[src/rtl/adc_pkt_pkg.sv]
`default_nettype none
// ============================================================================
// Package  : adc_pkt_pkg
// Summary  : shared state encoding, header layout and header builder for the
//            ADC AXI-Stream packetizer.
// Revision : 1.0 - initial release
// ============================================================================
package adc_pkt_pkg;

  typedef enum logic [1:0] {
    ST_IDLE    = 2'd0,
    ST_HDR     = 2'd1,
    ST_PAYLOAD = 2'd2
  } pkt_state_e;

  localparam int unsigned c_beat_w   = 64;
  localparam int unsigned c_magic_lsb = 48;
  localparam int unsigned c_magic_w   = 16;
  localparam int unsigned c_seq_lsb   = 16;
  localparam int unsigned c_seq_w     = 32;
  localparam int unsigned c_len_lsb   = 0;
  localparam int unsigned c_len_w     = 16;

  localparam logic [15:0] c_hdr_magic_default = 16'hADC0;

  function automatic logic [c_beat_w-1:0] build_hdr(
    input logic [c_magic_w-1:0] magic,
    input logic [c_seq_w-1:0]   seq,
    input logic [c_len_w-1:0]   len
  );
    logic [c_beat_w-1:0] hdr;
    hdr = '0;
    hdr[c_magic_lsb +: c_magic_w] = magic;
    hdr[c_seq_lsb   +: c_seq_w]   = seq;
    hdr[c_len_lsb   +: c_len_w]   = len;
    return hdr;
  endfunction

endpackage
`default_nettype wire

[src/rtl/adc_pkt_out_reg.sv]
`default_nettype none
// ============================================================================
// Module   : adc_pkt_out_reg
// Summary  : registered AXI-Stream output stage; reloads whenever the held
//            beat is empty or being taken downstream.
// Revision : 1.0 - initial release
// ============================================================================
module adc_pkt_out_reg #(
  parameter int unsigned DATA_W = 64
) (
  input  logic              clk,
  input  logic              rst,
  input  logic              i_wr,
  input  logic [DATA_W-1:0] i_data,
  input  logic              i_last,
  input  logic              i_user,
  input  logic              i_ready,
  output logic              o_load_en,
  output logic [DATA_W-1:0] o_data,
  output logic              o_valid,
  output logic              o_last,
  output logic              o_user
);

  logic              valid_q, valid_d;
  logic [DATA_W-1:0] data_q, data_d;
  logic              last_q, last_d;
  logic              user_q, user_d;

  assign o_load_en = !valid_q || i_ready;

  always_comb begin
    valid_d = valid_q;
    data_d  = data_q;
    last_d  = last_q;
    user_d  = user_q;
    if (o_load_en) begin
      valid_d = i_wr;
      last_d  = i_wr && i_last;
      user_d  = i_wr && i_user;
      // data is left untouched on an empty load to avoid needless toggling
      if (i_wr) begin
        data_d = i_data;
      end
    end
  end

  always_ff @(posedge clk or posedge rst) begin
    if (rst) begin
      valid_q <= 1'b0;
      data_q  <= '0;
      last_q  <= 1'b0;
      user_q  <= 1'b0;
    end else begin
      valid_q <= valid_d;
      data_q  <= data_d;
      last_q  <= last_d;
      user_q  <= user_d;
    end
  end

  assign o_data  = data_q;
  assign o_valid = valid_q;
  assign o_last  = last_q;
  assign o_user  = user_q;

endmodule
`default_nettype wire

[src/rtl/adc_axis_packetizer.sv]
`default_nettype none
// ============================================================================
// Module   : adc_axis_packetizer
// Summary  : frames 64-bit ADC beats into header + payload AXI-Stream packets.
//            Define ADC_PKT_GAP_CHECK_EN to build the sample-counter gap check.
// Revision : 1.0 - initial release
// ============================================================================
module adc_axis_packetizer
  import adc_pkt_pkg::*;
#(
  parameter int unsigned ADC_AXI_DATA_WIDTH = 64,
  parameter int unsigned PKT_BEATS          = 128,
  parameter logic [15:0] HDR_MAGIC          = c_hdr_magic_default
) (
  input  logic                          aclk,
  input  logic                          areset,
  input  logic                          enable,
  input  logic [ADC_AXI_DATA_WIDTH-1:0] s_axis_tdata,
  input  logic                          s_axis_tvalid,
  input  logic                          s_axis_tlast,
  output logic                          s_axis_tready,
  output logic [ADC_AXI_DATA_WIDTH-1:0] m_axis_tdata,
  output logic                          m_axis_tvalid,
  output logic                          m_axis_tlast,
  output logic [7:0]                    m_axis_tkeep,
  output logic                          m_axis_tuser,
  input  logic                          m_axis_tready,
  output logic [31:0]                   pkt_seq,
  output logic [15:0]                   gap_count
);

  localparam logic [15:0] c_pkt_len   = 16'(PKT_BEATS);
  localparam logic [15:0] c_last_beat = 16'(PKT_BEATS - 1);

  pkt_state_e state_q, state_d;
  logic [15:0] beat_cnt_q, beat_cnt_d;
  logic [31:0] pkt_seq_q, pkt_seq_d;
  logic        hdr_loaded_q, hdr_loaded_d;

  logic                          w_load_en;
  logic                          w_out_wr;
  logic [ADC_AXI_DATA_WIDTH-1:0] w_out_data;
  logic                          w_out_last;
  logic                          w_out_user;
  logic                          w_beat_last;
  logic                          w_s_accept;
  logic                          w_hdr_accept;
  logic [c_beat_w-1:0]           w_hdr;

  assign w_hdr        = build_hdr(HDR_MAGIC, pkt_seq_q, c_pkt_len);
  assign w_beat_last  = (beat_cnt_q == c_last_beat) || s_axis_tlast;
  assign w_s_accept   = (state_q == ST_PAYLOAD) && s_axis_tvalid && w_load_en;
  // hdr_loaded_q guards against mistaking the previous packet's tlast beat for the header
  assign w_hdr_accept = (state_q == ST_HDR) && hdr_loaded_q && m_axis_tvalid && m_axis_tready;

  always_ff @(posedge aclk or posedge areset) begin
    if (areset) begin
      state_q <= ST_IDLE;
    end else begin
      state_q <= state_d;
    end
  end

  always_comb begin
    state_d = state_q;
    case (state_q)
      ST_IDLE: begin
        if (enable && s_axis_tvalid && w_load_en) begin
          state_d = ST_HDR;
        end
      end
      ST_HDR: begin
        if (w_hdr_accept) begin
          state_d = ST_PAYLOAD;
        end else if (!hdr_loaded_q && !enable) begin
          state_d = ST_IDLE;
        end
      end
      ST_PAYLOAD: begin
        if (w_s_accept && w_beat_last) begin
          state_d = (enable && s_axis_tvalid) ? ST_HDR : ST_IDLE;
        end
      end
      default: state_d = ST_IDLE;
    endcase
  end

  always_comb begin
    s_axis_tready = 1'b0;
    w_out_wr      = 1'b0;
    w_out_data    = w_hdr;
    w_out_last    = 1'b0;
    w_out_user    = 1'b0;
    case (state_q)
      ST_IDLE: begin
        w_out_wr = enable && s_axis_tvalid;
      end
      ST_HDR: begin
        // a header is only built once a sample is waiting, so no empty packets
        w_out_wr = !hdr_loaded_q && enable && s_axis_tvalid;
      end
      ST_PAYLOAD: begin
        s_axis_tready = w_load_en;
        w_out_wr      = s_axis_tvalid;
        w_out_data    = s_axis_tdata;
        w_out_last    = w_beat_last;
        w_out_user    = s_axis_tlast && (beat_cnt_q != c_last_beat);
      end
      default: ;
    endcase
  end

  always_comb begin
    beat_cnt_d   = beat_cnt_q;
    pkt_seq_d    = pkt_seq_q;
    hdr_loaded_d = hdr_loaded_q;
    if (w_s_accept) begin
      beat_cnt_d = w_beat_last ? 16'd0 : beat_cnt_q + 16'd1;
    end
    if ((state_q != ST_PAYLOAD) && w_out_wr && w_load_en) begin
      hdr_loaded_d = 1'b1;
    end
    if (w_hdr_accept) begin
      hdr_loaded_d = 1'b0;
      pkt_seq_d    = pkt_seq_q + 32'd1;
    end
  end

  always_ff @(posedge aclk or posedge areset) begin
    if (areset) begin
      beat_cnt_q   <= '0;
      pkt_seq_q    <= '0;
      hdr_loaded_q <= 1'b0;
    end else begin
      beat_cnt_q   <= beat_cnt_d;
      pkt_seq_q    <= pkt_seq_d;
      hdr_loaded_q <= hdr_loaded_d;
    end
  end

  adc_pkt_out_reg #(
    .DATA_W (ADC_AXI_DATA_WIDTH)
  ) u_out_reg (
    .clk       (aclk),
    .rst       (areset),
    .i_wr      (w_out_wr),
    .i_data    (w_out_data),
    .i_last    (w_out_last),
    .i_user    (w_out_user),
    .i_ready   (m_axis_tready),
    .o_load_en (w_load_en),
    .o_data    (m_axis_tdata),
    .o_valid   (m_axis_tvalid),
    .o_last    (m_axis_tlast),
    .o_user    (m_axis_tuser)
  );

  assign m_axis_tkeep = 8'hFF;
  assign pkt_seq      = pkt_seq_q;

`ifdef ADC_PKT_GAP_CHECK_EN
  logic [31:0] prev_cnt_q, prev_cnt_d;
  logic        have_prev_q, have_prev_d;
  logic [15:0] gap_q, gap_d;
  logic [31:0] w_cur_cnt;

  assign w_cur_cnt = s_axis_tdata[63:32];

  // continuity is checked across packet boundaries, but restarts after a capture end
  always_comb begin
    prev_cnt_d  = prev_cnt_q;
    have_prev_d = have_prev_q;
    gap_d       = gap_q;
    if (w_s_accept) begin
      if (have_prev_q && (w_cur_cnt != prev_cnt_q + 32'd1) && (gap_q != 16'hFFFF)) begin
        gap_d = gap_q + 16'd1;
      end
      prev_cnt_d  = w_cur_cnt;
      have_prev_d = !s_axis_tlast;
    end
  end

  always_ff @(posedge aclk or posedge areset) begin
    if (areset) begin
      prev_cnt_q  <= '0;
      have_prev_q <= 1'b0;
      gap_q       <= '0;
    end else begin
      prev_cnt_q  <= prev_cnt_d;
      have_prev_q <= have_prev_d;
      gap_q       <= gap_d;
    end
  end

  assign gap_count = gap_q;
`else
  assign gap_count = 16'd0;
`endif

endmodule
`default_nettype wire

[config.mk]
export PLATFORM = ihp-sg13g2
export DESIGN_NAME = adc_axis_packetizer
export DESIGN_NICKNAME = d
export VERILOG_FILES = /design/src/rtl/adc_pkt_pkg.sv /design/src/rtl/adc_pkt_out_reg.sv /design/src/rtl/adc_axis_packetizer.sv
export SDC_FILE = /design/constraint.sdc
export NUM_CORES = 1
export LEC_CHECK = 0
export BUFFER_PORTS_ARGS = -buffer_cell sg13g2_buf_4
export CAP_MARGIN = 20
export CORE_UTILIZATION = 52
export DETAILED_ROUTE_END_ITERATION = 8
export PLACE_DENSITY_LB_ADDON = 0.05
export SLEW_MARGIN = 40
export SYNTH_ARGS = -nofsm -noshare
export SYNTH_HDL_FRONTEND = slang
export SYNTH_SLANG_ARGS = --single-unit
[constraint.sdc]
create_clock -name aclk -period 3.34 [get_ports aclk]
set_input_delay 0.334 -clock aclk [delete_from_list [all_inputs] [get_ports aclk]]
set_output_delay 0.334 -clock aclk [all_outputs]
set_load 0.05 [all_outputs]
== After elaboration in Yosys (flattened, before gate mapping) ==
Index checks and enable logic that the tools add are counted.

* Latch bits: 0
* Input bits: 70
* Memories: 0
* Word-level logic and storage cells: 57
* Bits in writable memories: 0
* Bits in registers: 118
* ROM bits: 0

* $mul: 0
* Equality and inequality tests: 8
* Muxes and demuxes: 14
* Reduce and logical (&&, ||, !) cells: 25
* $add $sub $neg: 2
* Bitwise logic cells: 0
* Shift-type cells: 0
* $lt $le $gt $ge: 0
* Div/mod/pow operators: 0

{| class="wikitable"
|+ Operators by type and width
! operator !! count
|-
| two-way mux 64 bit || 1
|-
| adder 32 x 1 -> 32 bit (second input constant) || 1
|-
| adder 16 x 1 -> 16 bit (second input constant) || 1
|-
| equality test 16 x 7 -> 1 bit (second input constant) || 1
|-
| logical AND 1 bit || 16
|-
| two-way mux 16 bit || 1
|-
| != test 16 x 7 -> 1 bit (second input constant) || 1
|-
| two-way mux 2 bit || 4
|-
| two-way mux 1 bit || 6
|-
| case mux 2 bit (3 select lines) || 1
|-
| != test 2 bit (second input constant) || 2
|-
| zero test 1 bit || 3
|-
| != test 3 x 2 -> 1 bit (second input constant) || 1
|-
| case mux 1 bit (3 select lines) || 1
|-
| AND reduction 3 bit || 1
|-
| equality test 2 x 1 -> 1 bit (second input constant) || 1
|-
| equality test 2 bit (second input constant) || 1
|-
| zero test 2 bit || 1
|-
| logical OR 1 bit || 2
|-
| != test 2 x 1 -> 1 bit (second input constant) || 1
|-
| AND reduction 2 bit || 1
|-
| nonzero test 2 bit || 1
|}

== Depth between registers and ports, before layout ==
Gate-level depths: netlist of run 1.

* Word-level depth: 8
* Gate-level depth with buffers: 8
* Mapped depth without buffers: 5

== Cells and area by module ==
Synthesis of run 1 repeated with hierarchy kept, for this count alone.

* Cells, all modules: 506
* Area total of the unflattened synthesis: 10509.0 µm²

{| class="wikitable"
|+ By module, submodules not included
! module !! sequential area each (µm²) !! instances !! cells an instance !! area an instance (µm²)
|-
| adc_axis_packetizer || 2498.4 || 1 || 358 || 5653.7
|-
| adc_pkt_out_reg || 3282.2 || 1 || 148 || 4855.3
|}

== Worst setup path before layout of run 1 ==
Ideal clock, no wire load.

* Path type: register to register
* Start: reg pkt_seq_q[6], in the netlist pkt_seq[6]
* End: reg pkt_seq_q[21], in the netlist pkt_seq[21]
* Period minus slack after synthesis: 1.441 ns
* Arrival time: 1.311 ns
* Data required time: 3.209 ns
* Stages on the path, launching flop included: 8
* Path buffers: 2
* Setup time: 0.131 ns
* Slack: 1.899 ns
* Cell sequence: dfrbpq_1 > nand4_1 > nor4_2 > and4_1 > buf_8 > buf_16 > nand3_1 > xnor2_1

* Word-level cells in the longest chain between the ends: 1

{| class="wikitable"
|+ RTL lines
! item !! line !! source
|-
| from (decl) || adc_axis_packetizer.sv:37 || <nowiki>logic [31:0] pkt_seq_q, pkt_seq_d;</nowiki>
|-
| from (signal assigned) || adc_axis_packetizer.sv:136 || <nowiki>pkt_seq_q <= pkt_seq_d;</nowiki>
|-
| adder 32 x 1 -> 32 bit || adc_axis_packetizer.sv:125 || <nowiki>pkt_seq_d = pkt_seq_q + 32'd1;</nowiki>
|}

Every way passes these cells.
A chain may end at the register's enable or synchronous reset.

== Final worst setup path of run 1 ==
* Start: reg state_q[1]
* End: reg u_out_reg.data_q[54], in the netlist u_out_reg.o_data[54]

* Word-level cells in the longest chain between the ends: 3
* Elaborated cells on any way between the ends: 6
* Classes of those cells: eq/ne (2); mux (2); reduce/logical (2)

{| class="wikitable"
|+ RTL lines
! item !! line !! source
|-
| from (decl) || adc_axis_packetizer.sv:35 || <nowiki>pkt_state_e state_q, state_d;</nowiki>
|-
| from (signal assigned) || adc_axis_packetizer.sv:60 || <nowiki>state_q <= state_d;</nowiki>
|-
| equality test 2 bit, or another cell as far along || adc_axis_packetizer.sv:94 || <nowiki>case (state_q)</nowiki>
|-
| case mux 1 bit (3 select lines) || adc_axis_packetizer.sv:94 ||
|-
| AND reduction 2 bit (no line) || -- ||
|-
| to (signal assigned) || adc_pkt_out_reg.sv:56 || <nowiki>data_q <= data_d;</nowiki>
|-
| to (decl) || adc_pkt_out_reg.sv:26 || <nowiki>logic [DATA_W-1:0] data_q, data_d;</nowiki>
|}

Several ways; a longest one is shown, not always the timed one.

==> results.toml, run 1 <==
[finish]
drive_above_1_share = 0.308
post-route-util = 0.707
fillers = 831
n_antenna_cell = 0
layout_commonest_cell = "buf_4"
nets = 786
seq_area_mm2 = 0.00578
final_area_mm2 = 0.0132
multi_input_area_mm2 = 0.00335
synthToLayoutAreaGrowth_pct = 34.2
layout_common_cells = "buf_4, dfrbpq_1, mux2_1"

[timing]
worst_slew_pin_slew_ns = 0.495
relSlewSlack = 0.802
finalSetupViolations = 0
hold_slack_ns = 0.0899
slew_viol_final = 0
fin_crit_ns = 1.85
finalHoldViolCount = 0
max_freq_mhz = 542
rsz0062_at_grt = "no"
fin_crit_sh = 0.553
fin_skew_ns = 0.00940
drv_fanout = 1
tns_ns = 0

[detailed_routing]
drt_iter0_drc = 172
first_pass_iters = 5
drtAntennaViolNets = 0
routed_via_density = 5.58
vias = 4037
wirelength_um = 20000
wl_per_cell_um = 27.6
drc = 0

[logic_synthesis]
ys_seq_area_frac = 0.587
synth-compound-area-share = 0.0507
syn_area_mm2 = 0.00985
synth-seq-cells = 118
synth_mux_area_frac = 0.114
ys_types = 35
syn_area_per_cell_um2 = 20.4
syn_inst = 483
synth-simple-area-share = 0.107
ys.warnings.count = 1
synth_comb_area_leader = "multiplexers"
synth_xor_xnor_area_share = 0.0678

[critical_path]
reg2regPathDepth = 8
cp.required_ns = 3.63
crit_buf_inv = 5
crit_slowest_cell = "nor2b_1"
crit_type = "register to register"
arrival_ns = 2.13
crit_path_end_kind = "register"
worstPathCellList = "nor2b_1 -> and3_1 -> buf_1 -> buf_1 -> buf_1 -> buf_1 -> buf_1 -> a22oi_1"
start_kind = "register"
path_max_fanout = 8
path_common_cell = "buf_1"
reg2reg_from = "state_q[1]$_DFFE_PP0P_"
cp.depth = 8
reg2reg_to = "u_out_reg.o_data[54]$_DFFE_PP0P_"
cp_top_family = "buffers and inverters"
slowest_delay_ns = 0.30
worst-r2r-setup-slack_ns = 1.49

[run_status]
run_status = "finished with violations"
violations = "fanout limit"

[clock_network]
cts.clk_slew.worst_paths_ns = 0.04
ctsHoldBuffers = 0
cts-root-buf = "buf_4"
postCtsResizedCells = 0
cts.sinks = 118
htreeDepth = 5
cts_made_buffers = 49
cts_setup_buffers = 0
clock_latency_ns = 0.42
cts_tree = "built"
cts_buffer_depth = 3

[pwr]
p_leak_uw = 0.448
fin_total_pwr_uw = 5160
powerDensity_mw_per_mm2 = 391
ir_drop_uv = 4840

[min_path]
whs_path_depth = 3
min_to = "u_out_reg.o_data[61]$_DFFE_PP0P_"
hp-class = "primary input to register"
min-delay-start = "s_axis_tdata[61]"

[global_route]
grt_max_degree = 17
first_global_vias = 4414
grt_pass1_wl_um = 30400
overflow = 0
antenna_found_initial = 0
track_usage = 0.0909

[floorplanning]
start_util = 0.527
die_h_um = 173
boundaryPins = 194
rows = 36
die_width_um = 173
dieArea_mm2 = 0.0298
core_area_mm2 = 0.0187
nWellTaps = 0

[place]
dp_hpwl_um = 15500
dpl-instance-area_mm2 = 0.0123
numPortBuffers = 169
gp_congestion = 0.568

[job]
cap_viol_max_count = 0
synthesized netlist by cell type (all sizes together):
cell,n,area [µm²]
nor3,4,50.8
nand2b,8,72.6
nor2b,2,18.1
a22oi,32,347
tiehi,1,7.26
inv,45,245
mux2,62,1120
and2,4,36.3
or3,1,12.7
and3,7,88.9
nor4,3,43.5
tielo,1,7.26
xor2,18,261
o21ai,11,99.8
or2,2,20.0
nor2,21,152
nand3b,2,25.4
a21oi,3,27.2
and4,2,29.0
nand2,20,149
a21o,2,25.4
buf,50,457
dfrbpq,118,5780
nand3,22,200
or4,2,29.0
nand4,12,131
xnor2,28,406
worst max-delay path by stage:
| stage | start | endpoint | slack, ns |
|---|---|---|---|
| final | state_q[1]$_DFFE_PP0P_ | u_out_reg.o_data[54]$_DFFE_PP0P_ | 1.49 |
| after detailed placement | s_axis_tvalid | u_out_reg.o_data[24]$_DFFE_PP0P_ | 1.42 |
| after global placement | s_axis_tvalid | u_out_reg.o_data[22]$_DFFE_PP0P_ | 1.48 |
| after global routing | state_q[1]$_DFFE_PP0P_ | u_out_reg.o_data[55]$_DFFE_PP0P_ | 1.36 |
| after floorplan | areset | beat_cnt_q[0]$_DFFE_PP0P_ | 0.78 |
| after CTS | state_q[1]$_DFFE_PP0P_ | u_out_reg.o_data[54]$_DFFE_PP0P_ | 1.50 |
cell type report:
type | count | area share
sequential | 118 | 0.438
multi-input combinational | 268 | 0.254
timing repair buffer | 210 | 0.208
clock buffer | 49 | 0.0648
inverter | 45 | 0.0185
tie | 24 | 0.0132
clock inverter | 10 | 0.00412
tightest hold or removal path: stages:
cell and delay, ns:
buf_4 0.06, inv_1 0.03, a22oi_1 0.05
through the flow:
stage               std cells  worst slack [ns]
floorplan                 505             0.776
global placement          665              1.48
detailed placement        665              1.42
CTS                       724              1.50
global route              724              1.36
finish                    724              1.49
sequential cells by signal, indices dropped and copies added, names as in the netlist:
signal / count
u_out_reg.o_data: 64
pkt_seq: 32
beat_cnt_q: 16
state_q: 2
hdr_loaded_q: 1
u_out_reg.o_last: 1
u_out_reg.o_user: 1
u_out_reg.o_valid: 1
metal layers:
layer   global-route usage  vias up  wire length (µm)
Metal4                   0        0               302
Metal5                   0        -                 0
Metal1                   -     2152                 -
Metal2               0.225     1838             10700
Metal3               0.147       47              8980
power by group:
group | internal, µW | switching [µW]
Clock | 718 | 430
Sequential | 2380 | 160
Combinational | 605 | 869
logic make-up after synthesis:
logic type             Yosys count
AO/OA/AOI/OAI                   48
XOR/XNOR                        46
buffers and inverters           95
flip-flops                     118
multiplexers                    62
other                            2
AND/OR/NAND/NOR                112
Power figures use the tool's default switching activity.
==> run 2: changes to the inputs <==
- clock period: 3.34 -> 1.85 ns (I/O delays scaled with it)
==> run 2 against run 1 <==
The flow still finishes with violations (fanout limit); clock skew rose by 0.00076 ns; final area increased by 4.7%; first-iteration DRC count rose by 37%; combinational power rose by 88%; hold slack got worse by 0.071 ns; via count increased by 5.6%; critical path depth is 2 lower; total power increased by 82%.
==> results.toml, run 2 (synthesis gave the netlist of run 1 again) <==
[clock_network]
cts.sinks = 118
clock_latency_ns = 0.42
cts.clk_slew.worst_paths_ns = 0.04
postCtsResizedCells = 0
ctsHoldBuffers = 34
cts-root-buf = "buf_4"
cts_setup_buffers = 0
cts_made_buffers = 49
cts_tree = "built"
htreeDepth = 5
cts_buffer_depth = 3

[detailed_routing]
wirelength_um = 21500
drtAntennaViolNets = 0
routed_via_density = 5.57
vias = 4265
drt_iter0_drc = 236
drc = 0
wl_per_cell_um = 28.1
first_pass_iters = 4

[place]
numPortBuffers = 169
dpl-instance-area_mm2 = 0.0124
dp_hpwl_um = 15900
gp_congestion = 0.591

[floorplanning]
rows = 36
dieArea_mm2 = 0.0298
nWellTaps = 0
die_h_um = 173
boundaryPins = 194
core_area_mm2 = 0.0187
die_width_um = 173
start_util = 0.527

[critical_path]
worst-r2r-setup-slack_ns = 0.28
path_max_fanout = 8
crit_path_end_kind = "register"
start_kind = "register"
crit_type = "register to register"
cp_top_family = "simple AND/OR/NAND/NOR gates"
arrival_ns = 1.87
slowest_delay_ns = 0.28
path_common_cell = "nand4_1"
worstPathCellList = "nand4_1 -> nor4_2 -> and4_1 -> buf_1 -> nand4_1 -> xnor2_1"
crit_buf_inv = 1
cp.required_ns = 2.15
crit_slowest_cell = "and4_1"

[finish]
layout_commonest_cell = "buf_4"
nets = 828
drive_above_1_share = 0.295
layout_common_cells = "buf_4, dfrbpq_1, mux2_1"
n_antenna_cell = 0
largest_reg_flops = 64
final_area_mm2 = 0.0138
synthToLayoutAreaGrowth_pct = 40.4

[global_route]
overflow = 0
grt_pass1_wl_um = 33000
first_global_vias = 4661
grt_max_degree = 17
track_usage = 0.0993
antenna_found_initial = 0

[pwr]
p_comb_frac = 0.295
power.share.switching = 0.284
internal-power_uw = 6730
switchingPower_uw = 2670
ir_drop_uv = 10200
pwr-share-seq = 0.487
clkPwrFrac = 0.218
fin_total_pwr_uw = 9400
powerDensity_mw_per_mm2 = 680
p_leak_uw = 0.431

[timing]
slew_viol_final = 0
fin_crit_ns = 1.57
drv_fanout = 1
finalSetupViolations = 0
max_freq_mhz = 636
fin_crit_sh = 0.850
rsz0062_at_grt = "no"
tns_ns = 0
relSlewSlack = 0.864
finalHoldViolCount = 0
fin_skew_ns = 0.0102
worst_slew_pin_slew_ns = 0.342

[job]
cap_viol_max_count = 0

[run_status]
violations = "fanout limit"
run_status = "finished with violations"

[min_path]
hp-class = "primary input to asynchronous set/reset pin"
run 2: cell count changes in the layout (fill, tap and decap cells not counted), sizes merged:
cell	previous run	this run
dlygate4sd3	0	34
buf	259	267
run 2: worst paths after layout:
path / start / endpoint / cells after the start
worst max-delay path: pkt_seq[6]$_DFFE_PP0P_ / pkt_seq[26]$_DFFE_PP0P_ / 6
worst min-delay path: areset / pkt_seq[5]$_DFFE_PP0P_ / 2
worst max register to register: pkt_seq[6]$_DFFE_PP0P_ / pkt_seq[26]$_DFFE_PP0P_ / 6
worst min register to register: u_out_reg.o_data[61]$_DFFE_PP0P_ / u_out_reg.o_data[61]$_DFFE_PP0P_ / 2
max in group asynchronous: areset / u_out_reg.o_data[3]$_DFFE_PP0P_ / 5
min in group aclk: s_axis_tlast / beat_cnt_q[5]$_DFFE_PP0P_ / 3
run 2: layer usage:
metal,track usage,vias up,share of wire,wire [µm]
Metal5,0,-,0,0
Metal4,0.00414,0,0.033,702
Metal3,0.146,86,0.42,9000
Metal1,-,2236,-,-
Metal2,0.260,1943,0.55,11800
run 2: per-stage QoR:
stage / instances / util / hold slack, ns / setup WS, ns
CTS: 766 / 0.740 / 0.00478 / 0.280
detailed placement: 673 / 0.662 / 0.281 / 0.297
finish: 766 / 0.740 / 0.0188 / 0.278
global placement: 673 / 0.662 / 0.277 / 0.362
floorplan: 505 / - / 0.278 / 0.409
global route: 766 / 0.740 / 0.00291 / 0.168
run 2: layout make-up:
cell class / count / area [µm²]
Sequential cell: 118 / 5780
Fill cell: 756 / 4850
Timing Repair Buffer: 252 / 3370
Multi-Input combinational cell: 268 / 3350
Clock buffer: 49 / 856
Inverter: 45 / 247
Tie cell: 24 / 174
Clock inverter: 10 / 54.4
run 2: power groups by stage:
stage	Combinational (µW)	Clock, µW	Sequential [µW]
final	2770	2050	4580
after global routing	2920	2210	4630
after CTS	2770	2070	4580
after detailed placement	2720	0	4610
after global placement	2700	0	4590
after floorplan	876	0	5420
==> run 3: changes to the inputs <==
- ABC_AREA: unset -> 1
- CORE_UTILIZATION: 52 -> 46
- clock period: 1.85 -> 1.35 ns (I/O delays scaled with it)
==> run 3 against run 2 <==
The run still ends with fanout limit unresolved; non-clock buffer count up 69; clock power rose by 140%; via count up 16%; maximum frequency is 20% higher; cell count rose by 25%; final area rose by 11%; utilization barely moved; wire length is 11% higher; register-to-register slack lost 0.24 ns; synthesized area decreased by 1.5%.
==> results.toml, run 3 <==
[logic_synthesis]
yosysMostFrequentCell = "inv_1"
synth_common_cells = "inv_1, dfrbpq_1, nor2_1"
yosys.area.top_type = "dfrbpq_1"
syn_area_mm2 = 0.00970
ys.warnings.count = 1
ys_seq_area_frac = 0.596
synth_top_flop_cell = "dfrbpq_1"
syn_area_per_cell_um2 = 16.2
yosysTopAreaCellShare = 0.596
syn_inst = 599
synth-seq-cells = 118
yosys-top-cells-area = "dfrbpq_1, inv_1, nor2_1"
ys_types = 27

[finish]
layout_common_cells = "buf_4, inv_1, dfrbpq_1"
n_antenna_cell = 0
layout_commonest_cell = "buf_4"
drive_above_1_share = 0.281
largest_reg_flops = 64
nets = 1020
synthToLayoutAreaGrowth_pct = 58.3

[pwr]
powerDensity_mw_per_mm2 = 1050
fin_total_pwr_uw = 16100
ir_drop_uv = 19500
p_leak_uw = 0.498

[clock_network]
cts.clk_slew.worst_paths_ns = 0.02
cts_made_buffers = 49
cts_buffer_depth = 3
cts.sinks = 118
clock_latency_ns = 0.36
htreeDepth = 5
cts_tree = "built"
cts-root-buf = "buf_8"

[detailed_routing]
drc = 0
wl_per_cell_um = 24.9
drt_iter0_drc = 230
routed_via_density = 5.18
wirelength_um = 23900
vias = 4968
drtAntennaViolNets = 0
first_pass_iters = 4

[timing]
worst_slew_pin_slew_ns = 0.302
fin_ws_ns = 0.0392
fin_skew_ns = 0.00664
max_freq_mhz = 763
rsz0062_at_grt = "yes"
finalHoldViolCount = 0
drv_fanout = 1
fin_crit_ns = 1.31
relSlewSlack = 0.880
finalSetupViolations = 0
slew_viol_final = 0
fin_crit_sh = 0.971

[critical_path]
crit_type = "register to register"
path_common_cell = "nand3_1"
crit_slowest_cell = "dfrbpq_2"
reg2reg_from = "pkt_seq[1]$_DFFE_PP0P_"
arrival_ns = 1.55
crit_path_end_kind = "register"
worstPathCellList = "nand2_2 -> nor2_2 -> nand3_1 -> nor2_2 -> nand3_1 -> buf_4 -> nor3_2 -> nand3_1 -> xnor2_1"
start_kind = "register"
critPathLaunch = "pkt_seq[1]$_DFFE_PP0P_"
cp.required_ns = 1.59
crit_buf_inv = 1
path_max_fanout = 7
cp_top_family = "simple AND/OR/NAND/NOR gates"
slowest_delay_ns = 0.20

[global_route]
track_usage = 0.0997
grt_max_degree = 17
antenna_found_initial = 0
first_global_vias = 5440
grt_pass1_wl_um = 37400
overflow = 0

[run_status]
run_status = "finished with violations"
violations = "fanout limit"

[floorplanning]
core_area_mm2 = 0.0208
start_util = 0.467
boundaryPins = 194
die_h_um = 180
dieArea_mm2 = 0.0325
rows = 38
nWellTaps = 0
die_width_um = 180

[place]
place_ws_ns = 0.0124
dp_hpwl_um = 17800
numPortBuffers = 169
gp_congestion = 0.561

[job]
cap_viol_max_count = 0

[min_path]
min-delay-start = "m_axis_tready"
hp-class = "primary input to register"
-- run 3: cell types whose count changed in the layout (fill, tap and decap cells not counted), moves of 21 or more --
cell and delta:
inv_1 +79, a221oi_1 +25, buf_4 -31, nor3_1 +26, dlygate4sd3_1 +31, nor2_1 +64
a22oi_1 -23, nand2_1 +31, buf_1 +21, mux2_1 -62
-- run 3: final cells by class --
type / instances / area [µm²]
fillers: 848 / 5390
flip-flops and latches: 118 / 5800
inverters: 127 / 706
repair buffers: 321 / 4210
clock buffers: 50 / 1510
clock inverters: 10 / 54.4
tie cells: 24 / 174
multi-input cells: 309 / 2910
-- run 3: timing repair --
action                                  4_1_cts  5_1_grt
setup buffers                                 1       17
hold buffers                                 65        0
endpoints found under the setup margin        1       75
endpoints found under the hold margin        66        0
pin swaps                                     2       12
gates resized for setup                       0       19
-- run 3: per-layer routing --
layer | wire, µm | part of all wire | track usage
Metal5 | 7 | 0.00029 | 0
Metal4 | 370 | 0.016 | 0.00110
Metal3 | 10200 | 0.43 | 0.151
Metal2 | 13300 | 0.56 | 0.260
-- run 3: cell families after synthesis --
logic type	Yosys count	synth area share
flops	118	0.596
compound gates	72	0.0834
xor+xnor	22	0.0329
simple gates	215	0.180
other cells	2	0.00150
buf+inv	170	0.106
-- run 3: tightest hold or removal path, cell delays in order --
cell,delay (ns)
buf_4,0.07
nor2_1,0.07
inv_2,0.06
nand2_1,0.05
-- run 3: stage by stage --
stage          instance area (µm²)   util  TNS, ns  hold WS (ns)  std cells
2_1_floorplan                 9870      -        0         0.243        621
3_3_place_gp                 12500  0.604        0         0.280        816
3_5_place_dp                 12500  0.604        0         0.288        816
4_1_cts                      15200  0.731        0        0.0606        942
5_1_grt                      15400  0.740   -0.257        0.0614        959
6_report                     15400  0.740        0        0.0562        959
-- run 3: power breakdown --
| group | internal [µW] | total, µW | switching, µW |
|---|---|---|---|
| clock | 3530 | 4900 | 1370 |
| sequential | 6160 | 6600 | 437 |
| combinational | 1710 | 4600 | 2880 |
| total | 11400 | 16100 | 4690 |
-- run 3: path summary, 6_finish.rpt --
check,endpoint,slack [ns],depth (start not counted)
setup reg to reg,pkt_seq[31]$_DFFE_PP0P_,0.04,9
hold / removal,u_out_reg.o_valid$_DFFE_PP0P_,0.06,4
min in group asynchronous,state_q[0]$_DFFE_PP0P_,0.38,3
max in group asynchronous,u_out_reg.o_data[46]$_DFFE_PP0P_,0.44,5
hold reg to reg,u_out_reg.o_data[4]$_DFFE_PP0P_,0.29,2
setup / recovery,pkt_seq[31]$_DFFE_PP0P_,0.04,9
